Note: the PDK is modified. The flow below ran on IHP SG13G2 with a modified .lib file, in which the cells' delays, pin capacitances and power were randomly rescaled. The results are therefore not those of the original IHP SG13G2. The other PDK files (.lef, .gds, wire RC) are unchanged.

`src/rtl/ps2_key_controller.sv`:
```
// ps2_key_controller: PS/2 keyboard receiver with make/break decode and per-player button arbitration
// Ports:
//   clk_50m      system clock, sole clock domain
//   rst_n        synchronous active-low reset
//   kclk, kdata  asynchronous PS/2 clock and data from the keyboard
//   scan_valid   1-cycle pulse, scan_code holds a good byte
//   scan_code    last good byte, held between pulses
//   frame_err    1-cycle pulse on parity, stop or timeout error
//   player1_btns {fire,right,left,down,up} for player 1
//   player2_btns same encoding for player 2
module ps2_key_controller #(
   parameter int TIMEOUT_CYC = 50000,
   parameter int SYNC_STAGES = 2
) (
   input  logic       clk_50m,
   input  logic       rst_n,
   input  logic       kclk,
   input  logic       kdata,
   output logic       scan_valid,
   output logic [7:0] scan_code,
   output logic       frame_err,
   output logic [4:0] player1_btns,
   output logic [4:0] player2_btns
);
   localparam int TW = $clog2(TIMEOUT_CYC + 1);
   typedef enum logic [1:0] {IDLE, DATA, PARITY, STOP} state_t;
   state_t state, state_nxt;
   logic [SYNC_STAGES-1:0] kclk_sr, kdata_sr;
   logic kclk_prev, fall, kd, good, bad, timeout;
   logic [TW-1:0] tcnt;
   logic [2:0] bitcnt, bitcnt_nxt;
   logic [7:0] sr, sr_nxt;
   logic perr, perr_nxt;
   logic [9:0] held, held_nxt, kmask;
   logic brk, brk_nxt, ext, ext_nxt;
   logic [3:0] last1, last1_nxt, last2, last2_nxt;

   assign kd      = kdata_sr[SYNC_STAGES-1];
   assign fall    = kclk_prev & ~kclk_sr[SYNC_STAGES-1];
   assign timeout = (state != IDLE) && !fall && (tcnt == TW'(TIMEOUT_CYC - 1));

   // Keep the last-made direction while held, otherwise the lowest set bit (up>down>left>right)
   function automatic logic [3:0] arb(input logic [3:0] h, input logic [3:0] l);
      return (|(h & l)) ? l : (h & (~h + 4'd1));
   endfunction

   always_ff @(posedge clk_50m) begin
      if (!rst_n) begin
         kclk_sr   <= '1;
         kdata_sr  <= '1;
         kclk_prev <= 1'b1;
         state     <= IDLE;
         bitcnt    <= '0;
         sr        <= '0;
         perr      <= 1'b0;
         tcnt      <= '0;
         scan_valid <= 1'b0;
         scan_code  <= '0;
         frame_err  <= 1'b0;
      end else begin
         kclk_sr   <= {kclk_sr[SYNC_STAGES-2:0], kclk};
         kdata_sr  <= {kdata_sr[SYNC_STAGES-2:0], kdata};
         kclk_prev <= kclk_sr[SYNC_STAGES-1];
         state     <= state_nxt;
         bitcnt    <= bitcnt_nxt;
         sr        <= sr_nxt;
         perr      <= perr_nxt;
         tcnt      <= (state == IDLE || fall) ? '0 : tcnt + 1'b1;
         scan_valid <= good;
         scan_code  <= good ? sr : scan_code;
         frame_err  <= bad;
      end
   end

   always_comb begin
      state_nxt  = state;
      bitcnt_nxt = bitcnt;
      sr_nxt     = sr;
      perr_nxt   = perr;
      good       = 1'b0;
      bad        = 1'b0;
      if (fall) begin
         case (state)
            IDLE: begin
               state_nxt  = kd ? IDLE : DATA;
               bitcnt_nxt = '0;
               perr_nxt   = 1'b0;
            end
            DATA: begin
               sr_nxt[bitcnt] = kd;
               bitcnt_nxt     = bitcnt + 3'd1;
               state_nxt      = (bitcnt == 3'd7) ? PARITY : DATA;
            end
            PARITY: begin
               perr_nxt  = ~^{sr, kd};
               state_nxt = STOP;
            end
            STOP: begin
               good      = kd & ~perr;
               bad       = ~good;
               state_nxt = IDLE;
            end
         endcase
      end else if (timeout) begin
         bad       = 1'b1;
         state_nxt = IDLE;
      end
   end

   always_comb begin
      kmask = '0;
      case (scan_code)
         8'h1D: kmask[0] = 1'b1;
         8'h1B: kmask[1] = 1'b1;
         8'h1C: kmask[2] = 1'b1;
         8'h23: kmask[3] = 1'b1;
         8'h29: kmask[4] = 1'b1;
         8'h43: kmask[5] = 1'b1;
         8'h42: kmask[6] = 1'b1;
         8'h3B: kmask[7] = 1'b1;
         8'h4B: kmask[8] = 1'b1;
         8'h5A: kmask[9] = 1'b1;
         default: kmask = '0;
      endcase
   end

   always_comb begin
      held_nxt  = held;
      brk_nxt   = brk;
      ext_nxt   = ext;
      last1_nxt = last1;
      last2_nxt = last2;
      if (scan_valid) begin
         if (scan_code == 8'hF0) begin
            brk_nxt = 1'b1;
         end else if (scan_code == 8'hE0) begin
            ext_nxt = 1'b1;
         end else begin
            brk_nxt = 1'b0;
            ext_nxt = 1'b0;
            if (!ext) begin
               held_nxt = brk ? (held & ~kmask) : (held | kmask);
               if (!brk && |kmask[3:0]) last1_nxt = kmask[3:0];
               if (!brk && |kmask[8:5]) last2_nxt = kmask[8:5];
            end
         end
      end
   end

   always_ff @(posedge clk_50m) begin
      if (!rst_n) begin
         held  <= '0;
         brk   <= 1'b0;
         ext   <= 1'b0;
         last1 <= '0;
         last2 <= '0;
         player1_btns <= '0;
         player2_btns <= '0;
      end else begin
         held  <= held_nxt;
         brk   <= brk_nxt;
         ext   <= ext_nxt;
         last1 <= last1_nxt;
         last2 <= last2_nxt;
         player1_btns <= {held_nxt[4], arb(held_nxt[3:0], last1_nxt)};
         player2_btns <= {held_nxt[9], arb(held_nxt[8:5], last2_nxt)};
      end
   end
endmodule

```
`config.mk`:
```
export PLATFORM = ihp-sg13g2
export DESIGN_NAME = ps2_key_controller
export DESIGN_NICKNAME = d
export VERILOG_FILES = /design/src/rtl/ps2_key_controller.sv
export SDC_FILE = /design/constraint.sdc
export NUM_CORES = 1
export LEC_CHECK = 0
export ABC_CLOCK_PERIOD_IN_PS = 1750
export BUFFER_PORTS_ARGS = -buffer_cell sg13g2_buf_2
export CAP_MARGIN = 20
export CELL_PAD_IN_SITES_DETAIL_PLACEMENT = 0
export CELL_PAD_IN_SITES_GLOBAL_PLACEMENT = 1
export CORE_ASPECT_RATIO = 0.7
export CORE_MARGIN = 24
export CORE_UTILIZATION = 25
export CTS_CLUSTER_DIAMETER = 80
export CTS_CLUSTER_SIZE = 4
export DETAILED_ROUTE_END_ITERATION = 8
export LIB_FILES = /design/modified/sg13g2_stdcell_typ_1p20V_25C.lib
export PLACE_DENSITY = 0.46
export SLEW_MARGIN = 20
export SYNTH_ARGS = -nofsm -noshare
export SYNTH_HDL_FRONTEND = slang
export SYNTH_SLANG_ARGS = --single-unit
```
`constraint.sdc`:
```
create_clock -name clk_50m -period 1.75 [get_ports clk_50m]
set_input_delay 0 -clock clk_50m [delete_from_list [all_inputs] [get_ports clk_50m]]
set_output_delay 0 -clock clk_50m [all_outputs]
set_load 0.005 [all_outputs]
```
`ihp-sg13g2_excerpts/config.mk`:
```
# Some lines of ihp-sg13g2/config.mk
# A value set with ?= is a default, which the design's own settings replace.
export DONT_USE_CELLS += \
sg13g2_lgcp_1 \
sg13g2_sighold \
sg13g2_slgcp_1 \
sg13g2_dfrbp_2
export CORE_MARGIN ?= 17.5
export PLACE_DENSITY ?= 0.65
export MIN_ROUTING_LAYER    ?= Metal2
export MAX_ROUTING_LAYER    ?= Metal5
```
`ihp-sg13g2_excerpts/tech.lef`:
```
# Some lines of ihp-sg13g2/lef/sg13g2_tech.lef
LAYER Metal1
  TYPE ROUTING ;
  DIRECTION HORIZONTAL ;
  PITCH 0.42 ;
  WIDTH 0.16 ;
END Metal1
LAYER Metal2
  TYPE ROUTING ;
  DIRECTION VERTICAL ;
  PITCH 0.48 ;
  WIDTH 0.20 ;
END Metal2
LAYER Metal3
  TYPE ROUTING ;
  DIRECTION HORIZONTAL ;
  PITCH 0.42 ;
  WIDTH 0.20 ;
END Metal3
LAYER Metal4
  TYPE ROUTING ;
  DIRECTION VERTICAL ;
  PITCH 0.48 ;
  WIDTH 0.20 ;
END Metal4
LAYER Metal5
  TYPE ROUTING ;
  DIRECTION HORIZONTAL ;
  PITCH 0.42 ;
  WIDTH 0.20 ;
END Metal5
# Some lines of ihp-sg13g2/lef/sg13g2_stdcell.lef
SITE CoreSite
  CLASS CORE ;
  SIZE 0.48 BY 3.78 ;
END CoreSite
```
`ihp-sg13g2_excerpts/setRC.tcl`:
```
# Some lines of ihp-sg13g2/setRC.tcl
# kohm/um and pF/um, for estimates until the routed wires are extracted.
set_layer_rc -layer Metal2 -resistance 2.53519E-03 -capacitance 1.69121E-04
set_layer_rc -layer Metal3 -resistance 1.54329E-03 -capacitance 1.82832E-04
set_layer_rc -layer Metal4 -resistance 6.31424E-04 -capacitance 1.66454E-04
set_layer_rc -layer Metal5 -resistance 6.84051E-04 -capacitance 8.57431E-05
set_wire_rc -signal -resistance 2.07259E-03 -capacitance 1.73072E-04
set_wire_rc -clock -resistance 2.48603E-03 -capacitance 1.44812E-04
```
`ihp-sg13g2_excerpts/modified/cells.lib`:
```
/* Modified .lib (not the original IHP SG13G2 values) */
/* An excerpt, not the whole library; the values are the modified ones that the flow read. It holds,
   for a selection of cell families, the type with the most total area after synthesis (run 1). Some
   cells of the worst setup path after synthesis (run 1) are included. Delay tables are given for
   some arcs of that path, cut to the rows and columns near its slews and loads. Of an arc's
   conditions, only those that set its delay on the path are kept. The other tables are samples, cut
   to their first index points. Everything else is left out. */
/* /design/modified/sg13g2_stdcell_typ_1p20V_25C.lib (modified) */
library (sg13g2_stdcell_typ_1p20V_25C) {
  delay_model : table_lookup;
  capacitive_load_unit (1,pf);
  leakage_power_unit : "1pW";
  time_unit : "1ns";
  voltage_unit : "1V";
  nom_voltage : 1.2;
  power_lut_template (POWER_7x7ds1) {
    variable_1 : input_transition_time;
    variable_2 : total_output_net_capacitance;
  }
  lu_table_template (TIMING_DELAY_7x7ds1) {
    variable_1 : input_net_transition;
    variable_2 : total_output_net_capacitance;
  }
  power_lut_template (passive_POWER_7x1ds1) {
    variable_1 : input_transition_time;
  }
  cell (sg13g2_a21oi_1) {
    area : 9.072;
    cell_leakage_power : 53.8042;
    pin (Y) {
      direction : "output";
      function : "!((A1*A2)+B1)";
      max_capacitance : 0.3;
      timing () {
        related_pin : "A1";
        timing_sense : negative_unate;
        timing_type : combinational;
        cell_rise (TIMING_DELAY_7x7ds1) {
          index_1 ("0.0186, 0.0966, 0.174");
          index_2 ("0.001, 0.0234");
          values ( \
            "0.0487866, 0.185851", \
            "0.0755537, 0.219608", \
            "0.0902061, 0.24799" \
          );
        }
      }
      internal_power () {
        related_pin : "B1";
        rise_power (POWER_7x7ds1) {
          index_1 ("0.0186, 0.0966, 0.174");
          index_2 ("0.001, 0.0234, 0.039");
          values ( \
            "0.0029985, 0.00359676, 0.00354158", \
            "0.00291902, 0.00326401, 0.00332823", \
            "0.00312493, 0.00316166, 0.00324122" \
          );
        }
      }
    }
    pin (A1) {
      direction : "input";
      capacitance : 0.00334545;
    }
    pin (A2) {
      direction : "input";
      capacitance : 0.00338493;
    }
    pin (B1) {
      direction : "input";
      capacitance : 0.0031949;
    }
  }
  cell (sg13g2_and2_1) {
    area : 9.072;
    cell_leakage_power : 61.9245;
    pin (X) {
      direction : "output";
      function : "(A*B)";
      max_capacitance : 0.3;
    }
    pin (A) {
      direction : "input";
      capacitance : 0.00371214;
    }
    pin (B) {
      direction : "input";
      capacitance : 0.00370274;
    }
  }
  cell (sg13g2_and4_1) {
    area : 14.5152;
    pin (X) {
      direction : "output";
      function : "(A*B*C*D)";
      max_capacitance : 0.3;
      timing () {
        related_pin : "D";
        timing_sense : positive_unate;
        timing_type : combinational;
        cell_fall (TIMING_DELAY_7x7ds1) {
          index_1 ("0.0966, 0.174");
          index_2 ("0.001, 0.0234");
          values ( \
            "0.148902, 0.226623", \
            "0.185269, 0.264862" \
          );
        }
      }
    }
    pin (A) {
      direction : "input";
      capacitance : 0.00345986;
    }
    pin (B) {
      direction : "input";
      capacitance : 0.00364385;
    }
    pin (C) {
      direction : "input";
      capacitance : 0.00363714;
    }
    pin (D) {
      direction : "input";
      capacitance : 0.00364876;
    }
  }
  cell (sg13g2_buf_16) {
    area : 45.36;
    cell_leakage_power : 789.672;
    pin (X) {
      direction : "output";
      function : "A";
      max_capacitance : 4.8;
      timing () {
        related_pin : "A";
        timing_sense : positive_unate;
        timing_type : combinational;
        cell_fall (TIMING_DELAY_7x7ds1) {
          index_1 ("0.0186, 0.0966");
          index_2 ("0.001, 0.3744, 0.624");
          values ( \
            "0.0877408, 0.180088, 0.229784", \
            "0.139218, 0.233364, 0.282937" \
          );
        }
      }
    }
    pin (A) {
      direction : "input";
      capacitance : 0.0189254;
    }
  }
  cell (sg13g2_buf_4) {
    area : 14.5152;
    pin (X) {
      direction : "output";
      function : "A";
      max_capacitance : 1.2;
      timing () {
        related_pin : "A";
        timing_sense : positive_unate;
        timing_type : combinational;
        cell_fall (TIMING_DELAY_7x7ds1) {
          index_1 ("0.0186, 0.0966, 0.174");
          index_2 ("0.001, 0.0936, 0.156");
          values ( \
            "0.086798, 0.176038, 0.225262", \
            "0.138785, 0.229426, 0.278869", \
            "0.17309, 0.266631, 0.316029" \
          );
        }
      }
    }
    pin (A) {
      direction : "input";
      capacitance : 0.00410939;
    }
  }
  cell (sg13g2_dfrbpq_1) {
    area : 48.9888;
    cell_leakage_power : 275.679;
    pin (Q) {
      direction : "output";
      function : "IQ";
      max_capacitance : 0.3;
      timing () {
        related_pin : "CLK";
        timing_sense : non_unate;
        timing_type : rising_edge;
        cell_fall (TIMING_DELAY_7x7ds1) {
          index_1 ("0.0186, 0.0966");
          index_2 ("0.0234, 0.039, 0.0648");
          values ( \
            "0.204936, 0.238856, 0.294842", \
            "0.241916, 0.275971, 0.331927" \
          );
        }
      }
    }
    pin (CLK) {
      direction : "input";
      capacitance : 0.00271429;
      internal_power () {
        rise_power (passive_POWER_7x1ds1) {
          index_1 ("0.0186, 0.0966, 0.174");
          values ( \
            "0.0163493, 0.0157775, 0.0158166" \
          );
        }
      }
    }
    pin (D) {
      direction : "input";
      capacitance : 0.00139123;
    }
    pin (RESET_B) {
      direction : "input";
      capacitance : 0.00498493;
    }
    ff (IQ,IQN) {
      clear : "RESET_B'";
      clocked_on : "CLK";
      next_state : "D";
    }
  }
  cell (sg13g2_inv_1) {
    area : 5.4432;
    cell_leakage_power : 38.432;
    pin (Y) {
      direction : "output";
      function : "!(A)";
      max_capacitance : 0.3;
      timing () {
        related_pin : "A";
        timing_sense : negative_unate;
        timing_type : combinational;
        cell_rise (TIMING_DELAY_7x7ds1) {
          index_1 ("0.0186, 0.0966, 0.174");
          index_2 ("0.001, 0.0234");
          values ( \
            "0.0226212, 0.0933866", \
            "0.0438167, 0.140117", \
            "0.0544052, 0.177133" \
          );
        }
      }
    }
    pin (A) {
      direction : "input";
      capacitance : 0.00375636;
    }
  }
  cell (sg13g2_mux2_1) {
    area : 18.144;
    cell_leakage_power : 219.242;
    pin (X) {
      direction : "output";
      function : "(!S*A0)+(S*A1)";
      max_capacitance : 0.3;
      timing () {
        related_pin : "S";
        timing_sense : negative_unate;
        timing_type : combinational;
        when : "(A0 * !A1)";
        cell_fall (TIMING_DELAY_7x7ds1) {
          index_1 ("0.174, 0.3294");
          index_2 ("0.001, 0.0234");
          values ( \
            "0.222256, 0.298026", \
            "0.257349, 0.333227" \
          );
        }
      }
    }
    pin (A0) {
      direction : "input";
      capacitance : 0.00336447;
    }
    pin (A1) {
      direction : "input";
      capacitance : 0.00349038;
    }
    pin (S) {
      direction : "input";
      capacitance : 0.00611088;
    }
  }
  cell (sg13g2_nand2_1) {
    area : 7.2576;
    cell_leakage_power : 68.2463;
    pin (Y) {
      direction : "output";
      function : "!(A*B)";
      max_capacitance : 0.3;
      internal_power () {
        related_pin : "B";
        rise_power (POWER_7x7ds1) {
          index_1 ("0.0186, 0.0966");
          index_2 ("0.001, 0.0234, 0.039");
          values ( \
            "0.00264705, 0.00284726, 0.00281376", \
            "0.00244003, 0.00266253, 0.00266958" \
          );
        }
      }
    }
    pin (A) {
      direction : "input";
      capacitance : 0.00285707;
    }
    pin (B) {
      direction : "input";
      capacitance : 0.00294834;
    }
  }
  cell (sg13g2_nand2b_1) {
    area : 9.072;
    pin (Y) {
      direction : "output";
      function : "!(!A_N*B)";
      max_capacitance : 0.3;
      timing () {
        related_pin : "A_N";
        timing_sense : positive_unate;
        timing_type : combinational;
        cell_fall (TIMING_DELAY_7x7ds1) {
          index_1 ("0.0186, 0.0966");
          index_2 ("0.001, 0.0234");
          values ( \
            "0.0933489, 0.236442", \
            "0.141339, 0.285316" \
          );
        }
      }
    }
    pin (A_N) {
      direction : "input";
      capacitance : 0.00221976;
    }
    pin (B) {
      direction : "input";
      capacitance : 0.00299512;
    }
  }
  cell (sg13g2_nor2_1) {
    area : 7.2576;
    cell_leakage_power : 42.291;
    pin (Y) {
      direction : "output";
      function : "!(A+B)";
      max_capacitance : 0.3;
    }
    pin (A) {
      direction : "input";
      capacitance : 0.00425695;
    }
    pin (B) {
      direction : "input";
      capacitance : 0.00408668;
    }
  }
  cell (sg13g2_nor4_2) {
    area : 21.7728;
    pin (Y) {
      direction : "output";
      function : "!(A+B+C+D)";
      max_capacitance : 0.6;
      timing () {
        related_pin : "A";
        timing_sense : negative_unate;
        timing_type : combinational;
        cell_rise (TIMING_DELAY_7x7ds1) {
          index_1 ("0.0186, 0.0966");
          index_2 ("0.001, 0.0468, 0.078");
          values ( \
            "0.10342, 0.359086, 0.530559", \
            "0.127094, 0.383272, 0.555361" \
          );
        }
      }
    }
    pin (A) {
      direction : "input";
      capacitance : 0.00806243;
    }
    pin (B) {
      direction : "input";
      capacitance : 0.00800402;
    }
    pin (C) {
      direction : "input";
      capacitance : 0.00794088;
    }
    pin (D) {
      direction : "input";
      capacitance : 0.00774756;
    }
  }
  cell (sg13g2_o21ai_1) {
    area : 9.072;
    cell_leakage_power : 56.988;
    pin (Y) {
      direction : "output";
      function : "!((A1+A2)*B1)";
      max_capacitance : 0.3;
      timing () {
        related_pin : "A1";
        timing_sense : negative_unate;
        timing_type : combinational;
        cell_rise (TIMING_DELAY_7x7ds1) {
          index_1 ("0.0186, 0.0966");
          index_2 ("0.001, 0.0234");
          values ( \
            "0.0574837, 0.192319", \
            "0.0819995, 0.220188" \
          );
        }
      }
    }
    pin (A1) {
      direction : "input";
      capacitance : 0.00377614;
    }
    pin (A2) {
      direction : "input";
      capacitance : 0.00374147;
    }
    pin (B1) {
      direction : "input";
      capacitance : 0.00359479;
    }
  }
  cell (sg13g2_or2_1) {
    area : 9.072;
    cell_leakage_power : 75.8307;
    pin (X) {
      direction : "output";
      function : "(A+B)";
      max_capacitance : 0.3;
      timing () {
        related_pin : "A";
        timing_sense : positive_unate;
        timing_type : combinational;
        cell_rise (TIMING_DELAY_7x7ds1) {
          index_1 ("0.0186, 0.0966, 0.174");
          index_2 ("0.001, 0.0234, 0.039");
          values ( \
            "0.055803, 0.121118, 0.164116", \
            "0.0925951, 0.158428, 0.201479", \
            "0.116322, 0.183015, 0.226026" \
          );
        }
      }
    }
    pin (A) {
      direction : "input";
      capacitance : 0.00362906;
    }
    pin (B) {
      direction : "input";
      capacitance : 0.00337677;
    }
  }
  cell (sg13g2_tiehi) {
    area : 7.2576;
    cell_leakage_power : 42.9689;
    pin (L_HI) {
      direction : "output";
      function : "1";
    }
  }
  cell (sg13g2_xnor2_1) {
    area : 14.5152;
    cell_leakage_power : 83.7498;
    pin (Y) {
      direction : "output";
      function : "!(A^B)";
      max_capacitance : 0.3;
      timing () {
        related_pin : "A";
        timing_sense : non_unate;
        timing_type : combinational;
        cell_rise (TIMING_DELAY_7x7ds1) {
          index_1 ("0.0186, 0.0966");
          index_2 ("0.001, 0.0234, 0.039");
          values ( \
            "0.0864898, 0.2964, 0.439392", \
            "0.130281, 0.347547, 0.491118" \
          );
        }
      }
    }
    pin (A) {
      direction : "input";
      capacitance : 0.00556557;
    }
    pin (B) {
      direction : "input";
      capacitance : 0.00503743;
    }
  }
}
```
The following results are with the modified .lib, not the original.
# ---- Cells and area after synthesis (run 1), for the excerpt's cell types
# cell_type count area_um2
set synth_cells_by_type {}
lappend synth_cells_by_type {dfrbpq_1 73 3576.2}
lappend synth_cells_by_type {a21oi_1 38 344.7}
lappend synth_cells_by_type {nand2_1 42 304.8}
lappend synth_cells_by_type {nor2_1 39 283.0}
lappend synth_cells_by_type {mux2_1 14 254.0}
lappend synth_cells_by_type {xnor2_1 15 217.7}
lappend synth_cells_by_type {nand2b_1 21 190.5}
lappend synth_cells_by_type {o21ai_1 20 181.4}
lappend synth_cells_by_type {and2_1 15 136.1}
lappend synth_cells_by_type {buf_16 3 136.1}
lappend synth_cells_by_type {inv_1 22 119.8}
lappend synth_cells_by_type {nor4_2 3 65.3}
lappend synth_cells_by_type {buf_4 4 58.1}
lappend synth_cells_by_type {or2_1 6 54.4}
lappend synth_cells_by_type {and4_1 2 29.0}
lappend synth_cells_by_type {tiehi 1 7.3}
lappend synth_cells_by_type {{types not in the excerpt (20)} 126 1358.7}
lappend synth_cells_by_type {{all cells} 444 7317.2}

# ---- Worst setup path after synthesis (run 1), arc by arc
# No wires, ideal clock.
dict set report synth_path_start {
  path_kind {flip-flop to flip-flop}
  launch_clk_at_ns 0.0000
}
# cell_type arc edges input_slew_ns load_cap_pF arc_delay_ns out_arrival_ns
set synth_arcs {}
lappend synth_arcs {dfrbpq_1 {CLK -> Q} {rise -> fall} 0.0000 0.0236 0.1966 0.1966}
lappend synth_arcs {buf_16 {A -> X} {fall -> fall} 0.0777 0.0248 0.1327 0.3293}
lappend synth_arcs {nand2b_1 {A_N -> Y} {fall -> fall} 0.0315 0.0039 0.1200 0.4494}
lappend synth_arcs {buf_4 {A -> X} {fall -> fall} 0.0584 0.0405 0.1516 0.6010}
lappend synth_arcs {nor3_2 {B -> Y} {fall -> rise} 0.0640 0.0218 0.1610 0.7620}
lappend synth_arcs {nand3_1 {B -> Y} {rise -> fall} 0.1620 0.0064 0.1958 0.9578}
lappend synth_arcs {and4_1 {D -> X} {fall -> fall} 0.1381 0.0124 0.2084 1.1662}
lappend synth_arcs {nor4_2 {A -> Y} {fall -> rise} 0.0683 0.0163 0.2039 1.3701}
lappend synth_arcs {mux2_1 {S -> X} {rise -> fall} 0.1917 0.0014 0.2276 1.5977}
dict set report synth_capture {
  arrival_ns 1.5977
  t_required_ns 1.6288
  path_slack_ns 0.0311
}

The following results are with the modified .lib, not the original.
==> run metrics, run 1 <==
Max VDD drop=0.003733 V; Top delay family on crit path=simple AND/OR/NAND/NOR gates; Min Hold Slack=0.2773 ns; CP max stage delay=0.26 ns; Netlist cell types=36; Synth top area share=48.87%; DRT antenna net count=0; GPL Wtd Cong=0.4675; Clock Latency Late Sink=0.45 ns; total power=5.385 mW; Num CTS Buffers=17; WP data arrival=2.07 ns; Starting DRT DRC Count=84; Synth Flop Type=dfrbpq_1; die area=48260 µm²; Clock transition at path regs=0.05 ns; max-fanout violation count=1; Synth top cells by count=73 x dfrbpq_1, 42 x nand2_1, 39 x nor2_1; Worst-Margin Slew=0.3944 ns; R2R Path End=player1_btns[2]; DRT Pass-1 Iters=4; synthesized area per cell=16.48 µm²; wl on Metal2=6.783 mm; Port Buffers=23; final setup vio count=0; num tapcells=0; number of max-slew violations in the final report=0; TritonCTS clock tree=built; first-pass GRT wire length=22.94 mm; share of layout cells above drive strength 1=13.90%; clk sinks=73; CP max stage cell=nand3b_1; Final Hold Viols=0; H-tree depth=4; Syn Std Cell Area=7317 µm²; Crit Path Max Fanout=6; largest net degree at the start of global routing=17; Metal4 WL=42 µm; most common cell in the netlist=dfrbpq_1; Initial Util=25.59%; dominant cells by area after synthesis=dfrbpq_1 49%, a21oi_1 4.7%, nand2_1 4.2%, nor2_1 3.9%, mux2_1 3.5%; antenna violations before repair=0; max-cap viol count=0; CP required=2.09 ns; Worst setup EP type=flip-flop; clock skew=0.01244 ns; fin crit share=98.78%; via/cell ratio=5.315; reg2reg setup slack=0.02 ns; pwr dens=579.7 nW/µm²; Leak Pwr=900.5 nW; R2R Path Start=ext; #FFs+latches synth=73; WL final=14.57 mm; diode count=0; Finished Core Util=32.48%; Max-slew headroom=84.27%; die span in y=191.1 µm; clock buffer depth=2; FP Rows=37; critical path, cell by cell=nand2b_1, buf_4, buf_1, nor3_2, a22oi_1, o21ai_1, nand3b_1, mux2_1; failing checks=max-fanout violations; Worst Setup SP=ext; Fillers=1921; DRC violations left=0; clk root buf=buf_8; non-filler instance count after layout=626; number of global-route vias before repair=3552; Synth warnings=1; Synth Instances=444; total negative slack=0 ns; outcome=finished with violations; hold crit path type=in -> reg; sequential share of the synthesized area=48.87%; crit path capture=player1_btns[2]; core box area=28600 µm²; Inst Count DP=583; Worst R2R Path Depth=8; post-layout min period=1.729 ns; Sequential Area=3587 µm²; fmax=578.5 MHz; RSZ-0062 raised after global routing=true; drt wl/cell=23.27 µm; nets=625; Synth area leader=dfrbpq_1; GRT overflow=0; WP buf/inv=2; area of the multi-input gates=3284 µm²; hpwl dp=11.23 mm; area growth from synthesis to layout=26.93%; Vias=3327; GRT Overall Usage=4.204%; # IOs=24; Crit Path Class=reg -> reg; CP startpoint kind=flip-flop; WP depth=8; die width=252.5 µm; routed wl Metal3=7.739 mm
## stage by stage
step	worst slack (ns)	instance area, µm²
3_5_place_dp	-0.1260	8234
4_1_cts	-0.009066	9130
5_1_grt	-0.09534	9288
2_1_floorplan	0.03108	7840
3_3_place_gp	-0.1470	8234
6_report	0.02138	9288
## per-layer routing
metal / track usage, % / part of all wire [%] / vias to the layer above
Metal5: 0 / 0 / -
Metal2: 8.791 / 47 / 1463
Metal1: - / - / 1852
Metal3: 8.057 / 53 / 12
Metal4: 0 / 0.29 / 0
## what timing repair did
item                                   CTS  global route
gates resized for setup                  2            19
endpoints found under the hold margin    4             0
setup buffers                            2            14
setup endpoints to repair                6            10
pin swaps                                3            21
hold buffers                             3             0
## power by group
group | internal, mW | switching (mW)
sequential | 3.32 | 0.00139
clock | 1.37 | 0.640
combinational | 0.0156 | 0.0421
total | 4.70 | 0.683
## sequential cells by signal (all words and copies together), names as in the netlist
name,cells
kclk_sr,2
brk,1
sr,8
last1,4
scan_code,8
kdata_sr,2
player2_btns,5
ext,1
frame_err,1
last2,4
bitcnt,3
scan_valid,1
perr,1
state,2
player1_btns,4
kclk_prev,1
tcnt,16
held,9
## cell usage in the layout (no fill, tap or decap), drive strengths merged
cell         instances
a21oi               38
o21ai               20
nand2b              22
tiehi               73
dlygate4sd3          3
nand4                9
nor2                40
nor4                13
xor2                 8
and2                15
a22oi                7
nand2               44
mux2                14
or3                  2
a221oi               3
nor2b                6
nand3               19
nor3                13
and4                 2
a21o                10
inv                 22
nand3b               7
xnor2               15
or2                  6
buf                136
dfrbpq              73
or4                  2
and3                 4
## cell families after synthesis
family / share of synthesized area (%)
buffers and inverters: 6.769
DFF: 48.87
AOI/OAI and AO/OA: 10.56
other: 0.09919
and+or+nand+nor: 25.66
xor gates and xnor gates: 4.563
muxes: 3.471
## final cells by class
| type | count | area share, % |
|---|---|---|
| timing repair buffer | 115 | 10.28 |
| multi-input combinational | 319 | 35.36 |
| tie | 73 | 5.704 |
| inverter | 22 | 1.289 |
| sequential | 73 | 38.62 |
| clock buffer | 24 | 8.752 |
## how the worst min path moves through the flow
stage | start | to | cells after the start | slack, ns
2_1_floorplan | kclk | kclk_sr[0] | 1 | 0.13
3_3_place_gp | kdata | kdata_sr[0] | 2 | 0.22
3_5_place_dp | kclk | kclk_sr[0] | 2 | 0.22
4_1_cts | kdata | kdata_sr[0] | 3 | 0.25
5_1_grt | kdata | kdata_sr[0] | 3 | 0.26
6_report | kdata | kdata_sr[0] | 3 | 0.28
## worst register-to-register path, delay by kind of cell, from the launching register on
| family | cells | stage delay, ns |
|---|---|---|
| compound gates | 2 | 0.33 |
| buf+inv | 2 | 0.28 |
| flops | 1 | 0.18 |
| mux | 1 | 0.21 |
| simple gates | 3 | 0.62 |
Note: power is estimated with default switching activity, not from simulation.
==> run 2: changes to the inputs <==
--- a/config.mk
+++ b/config.mk
@@ -5,6 +5,7 @@
 export SDC_FILE = /design/constraint.sdc
 export NUM_CORES = 1
 export LEC_CHECK = 0
+export ABC_AREA = 1
 export ABC_CLOCK_PERIOD_IN_PS = 1750
 export BUFFER_PORTS_ARGS = -buffer_cell sg13g2_buf_2
 export CAP_MARGIN = 20
@@ -17,7 +18,7 @@
 export CTS_CLUSTER_SIZE = 4
 export DETAILED_ROUTE_END_ITERATION = 8
 export LIB_FILES = /design/modified/sg13g2_stdcell_typ_1p20V_25C.lib
-export PLACE_DENSITY = 0.46
+export PLACE_DENSITY = 0.47
 export SLEW_MARGIN = 20
 export SYNTH_ARGS = -nofsm -noshare
 export SYNTH_HDL_FRONTEND = slang
The following results are with the modified .lib, not the original.
==> run metrics, run 2 <==
outcome=finished with violations; failing checks=max-fanout violations, negative setup slack; hold crit path type=in -> reg; Most flops, register=tcnt; total power=5.366 mW (-0.35%); GPL Wtd Cong=0.4682 (+0.15%); Synth area leader=dfrbpq_1; DRC violations left=0 (unchanged); WL final=13.12 mm (-9.9%); num tapcells=0 (unchanged); Leak Pwr=769.5 nW (-15%); GRT overflow=0 (unchanged); Syn Std Cell Area=6537 µm² (-11%); #FFs+latches synth=73 (unchanged); routed wl Metal3=7.042 mm (-9.0%); dominant cells by area after synthesis=dfrbpq_1 55%, nor2_1 9.3%, o21ai_1 5.7%, a21oi_1 5.0%, inv_1 5.0%; fmax=558.3 MHz (-3.5%); TritonCTS clock tree=built; Regs by FF count=tcnt: 16 flops, held: 9 flops; drt wl/cell=20.96 µm (-9.9%); WP data arrival=2.11 ns (+0.04 ns); GRT Overall Usage=4.180% (-0.023 points); die area=44220 µm² (-8.4%); Vias=3177 (-4.5%); sequential share of the synthesized area=54.70% (+5.8 points); first-pass GRT wire length=20.96 mm (-8.6%); Initial Util=25.61% (about the same); area growth from synthesis to layout=37.86%; Netlist cell types=27 (-25%); Max-slew headroom=85.97% (+1.7 points); Max VDD drop=0.01582 V (+320%); H-tree depth=4 (unchanged); Synth Flop Type=dfrbpq_1; FP Rows=35 (-5.4%); pwr dens=595.4 nW/µm² (+2.7%); Worst setup EP type=flip-flop; switching share of power=12.39% (-0.30 points); Post-Layout Inst Area=9012 µm² (-3.0%); die span in y=183.3 µm (-4.1%); Worst Setup SP=scan_code[2]; share of layout cells above drive strength 1=21.88% (+8.0 points); Starting DRT DRC Count=88 (+4.8%); Logic pwr share=1.1% (about the same); Final Hold Viols=0 (unchanged); via/cell ratio=5.075 (-4.5%); max-cap viol count=0 (unchanged); reg2reg setup slack=-0.04 ns (-0.06 ns); # IOs=24 (unchanged); clk root buf=buf_8; synthesized area per cell=15.27 µm² (-7.3%); most common cell in the netlist=nor2_1; non-filler instance count after layout=626 (unchanged); clk sinks=73 (unchanged); Worst R2R Path Depth=10 (+2); Synth warnings=1 (unchanged); Metal4 WL=40 µm (-4.8%); DRT antenna net count=0 (unchanged); clock skew=0.006625 ns (-0.005813 ns); R2R Path End=player2_btns[2]; number of max-slew violations in the final report=0 (unchanged); Synth top cells by count=84 x nor2_1, 73 x dfrbpq_1, 60 x inv_1; Synth Instances=428 (-3.6%); final setup vio count=8 (+8); Flop pwr share=61.9% (+0.3 points); CP max stage delay=0.32 ns (+0.06 ns); CP startpoint kind=flip-flop; Final WS setup=-0.04130 ns (-0.06268 ns); Synth top area share=54.70% (+5.8 points); nets=625 (unchanged); most frequent CP cell=buf_1; Clock Latency Late Sink=0.45 ns (about the same); hpwl dp=10.02 mm (-11%); Crit Path Class=reg -> reg; post-layout min period=1.791 ns (+0.06268 ns); most common cell after layout, fill and taps aside=buf_1; CP required=2.07 ns (-0.02 ns); RSZ-0062 raised after global routing=true; antenna violations before repair=0 (unchanged); Fillers=1693 (-12%); crit path capture=player2_btns[2]; Inst Count DP=579 (-0.69%); Int Pwr=4.700 mW (about the same); Clock transition at path regs=0.04 ns (about the same); Psw=0.6646 mW (-2.7%); die width=241.3 µm (-4.4%); Crit Path Max Fanout=4 (-2); max-fanout violation count=1 (unchanged); Worst-Margin Slew=0.3518 ns (-0.04262 ns); wl on Metal2=6.040 mm (-11%); R2R Path Start=scan_code[2]; Port Buffers=23 (unchanged); Finished Core Util=35.30% (+2.8 points); largest net degree at the start of global routing=17 (unchanged); core box area=25530 µm² (-11%); DRT Pass-1 Iters=4 (unchanged); diode count=0 (unchanged); critical path, cell by cell=buf_1, nor2_2, nand3_1, nand3b_1, a21oi_2, nor2_1, or2_1, buf_1, o21ai_1, a22oi_1; CP max stage cell=nand3b_1; number of global-route vias before repair=3441 (-3.1%); Largest register FFs=16 (unchanged); Placed Area=7686 µm² (-6.7%); fin crit share=102.4% (+3.6 points); most frequent cells in the layout=74 x buf_1, 73 x tiehi, 70 x nor2_1, 63 x dfrbpq_1, 50 x inv_1; Clk pwr share=37.0% (-0.3 points); Num CTS Buffers=17 (unchanged); clock buffer depth=2 (unchanged)
==> run 2: stage by stage <==
| step | TNS, ns | hold WS [ns] | worst slack, ns |
|---|---|---|---|
| 2_1_floorplan | 0 | 0.1272 | 0.08107 |
| 3_3_place_gp | -0.7816 | 0.2170 | -0.1609 |
| 3_5_place_dp | -0.8197 | 0.2160 | -0.1627 |
| 4_1_cts | 0 | 0.2740 | 0.0006108 |
| 5_1_grt | -1.421 | 0.2953 | -0.2016 |
| 6_report | -0.1449 | 0.2885 | -0.04130 |
==> run 2: critical path, delay by kind of cell, from the launching register on <==
kind	cells	cell delay (ns)
buf+inv	2	0.25
simple gates	5	0.84
flops	1	0.21
compound gates	3	0.36
==> run 2: cell type report <==
type / count / area (µm²) / share of cell area (%)
flip-flops and latches: 73 / 3594 / 39.88
inverters: 62 / 366.5 / 4.067
multi-input cells: 282 / 2736 / 30.36
repair buffers: 112 / 972.5 / 10.79
tie cells: 73 / 529.8 / 5.879
clock buffers: 24 / 812.9 / 9.020
==> run 2: layer usage <==
layer | GRT usage [%] | vias up | share of wire, %
Metal1 | - | 1773 | -
Metal2 | 8.363 | 1390 | 46
Metal5 | 0 | - | 0
Metal3 | 8.306 | 14 | 54
Metal4 | 0 | 0 | 0.30
==> run 2: power groups by stage <==
stage          clock, mW  combinational (mW)  sequential, mW
2_1_floorplan          0              0.0397            3.37
3_3_place_gp           0              0.0548            3.37
3_5_place_dp           0              0.0544            3.37
4_1_cts             2.04              0.0587            3.32
5_1_grt             2.11              0.0688            3.32
6_report            1.99              0.0596            3.32
==> run 2: worst min-delay path by stage <==
| stage | start | end | slack, ns | cells past startpoint |
|---|---|---|---|---|
| detailed placement | kclk | kclk_sr[0] | 0.22 | 2 |
| global placement | kclk | kclk_sr[0] | 0.22 | 2 |
| floorplan | kclk | kclk_sr[0] | 0.13 | 1 |
| finish | kclk | kclk_sr[0] | 0.29 | 3 |
| global route | kclk | kclk_sr[0] | 0.30 | 3 |
| CTS | kclk | kclk_sr[0] | 0.27 | 3 |
==> run 2: cells by family (layout without fill, tap and decap cells) <==
logic type	count (synthesis)	after routing	share of synthesized area (%)
xor+xnor	8	8	1.776
buf+inv	72	198	6.328
compound gates	84	84	12.13
flops	73	73	54.70
other cells	1	73	0.1110
simple gates	190	190	24.95
==> run 2: timing repair <==
action,4_1_cts,5_1_grt
pin swaps,12,13
gates cloned,0,0
hold buffers,3,0
resized for setup,34,41
setup buffers,6,15
setup endpoints to repair,8,12
hold endpoints to repair,6,0
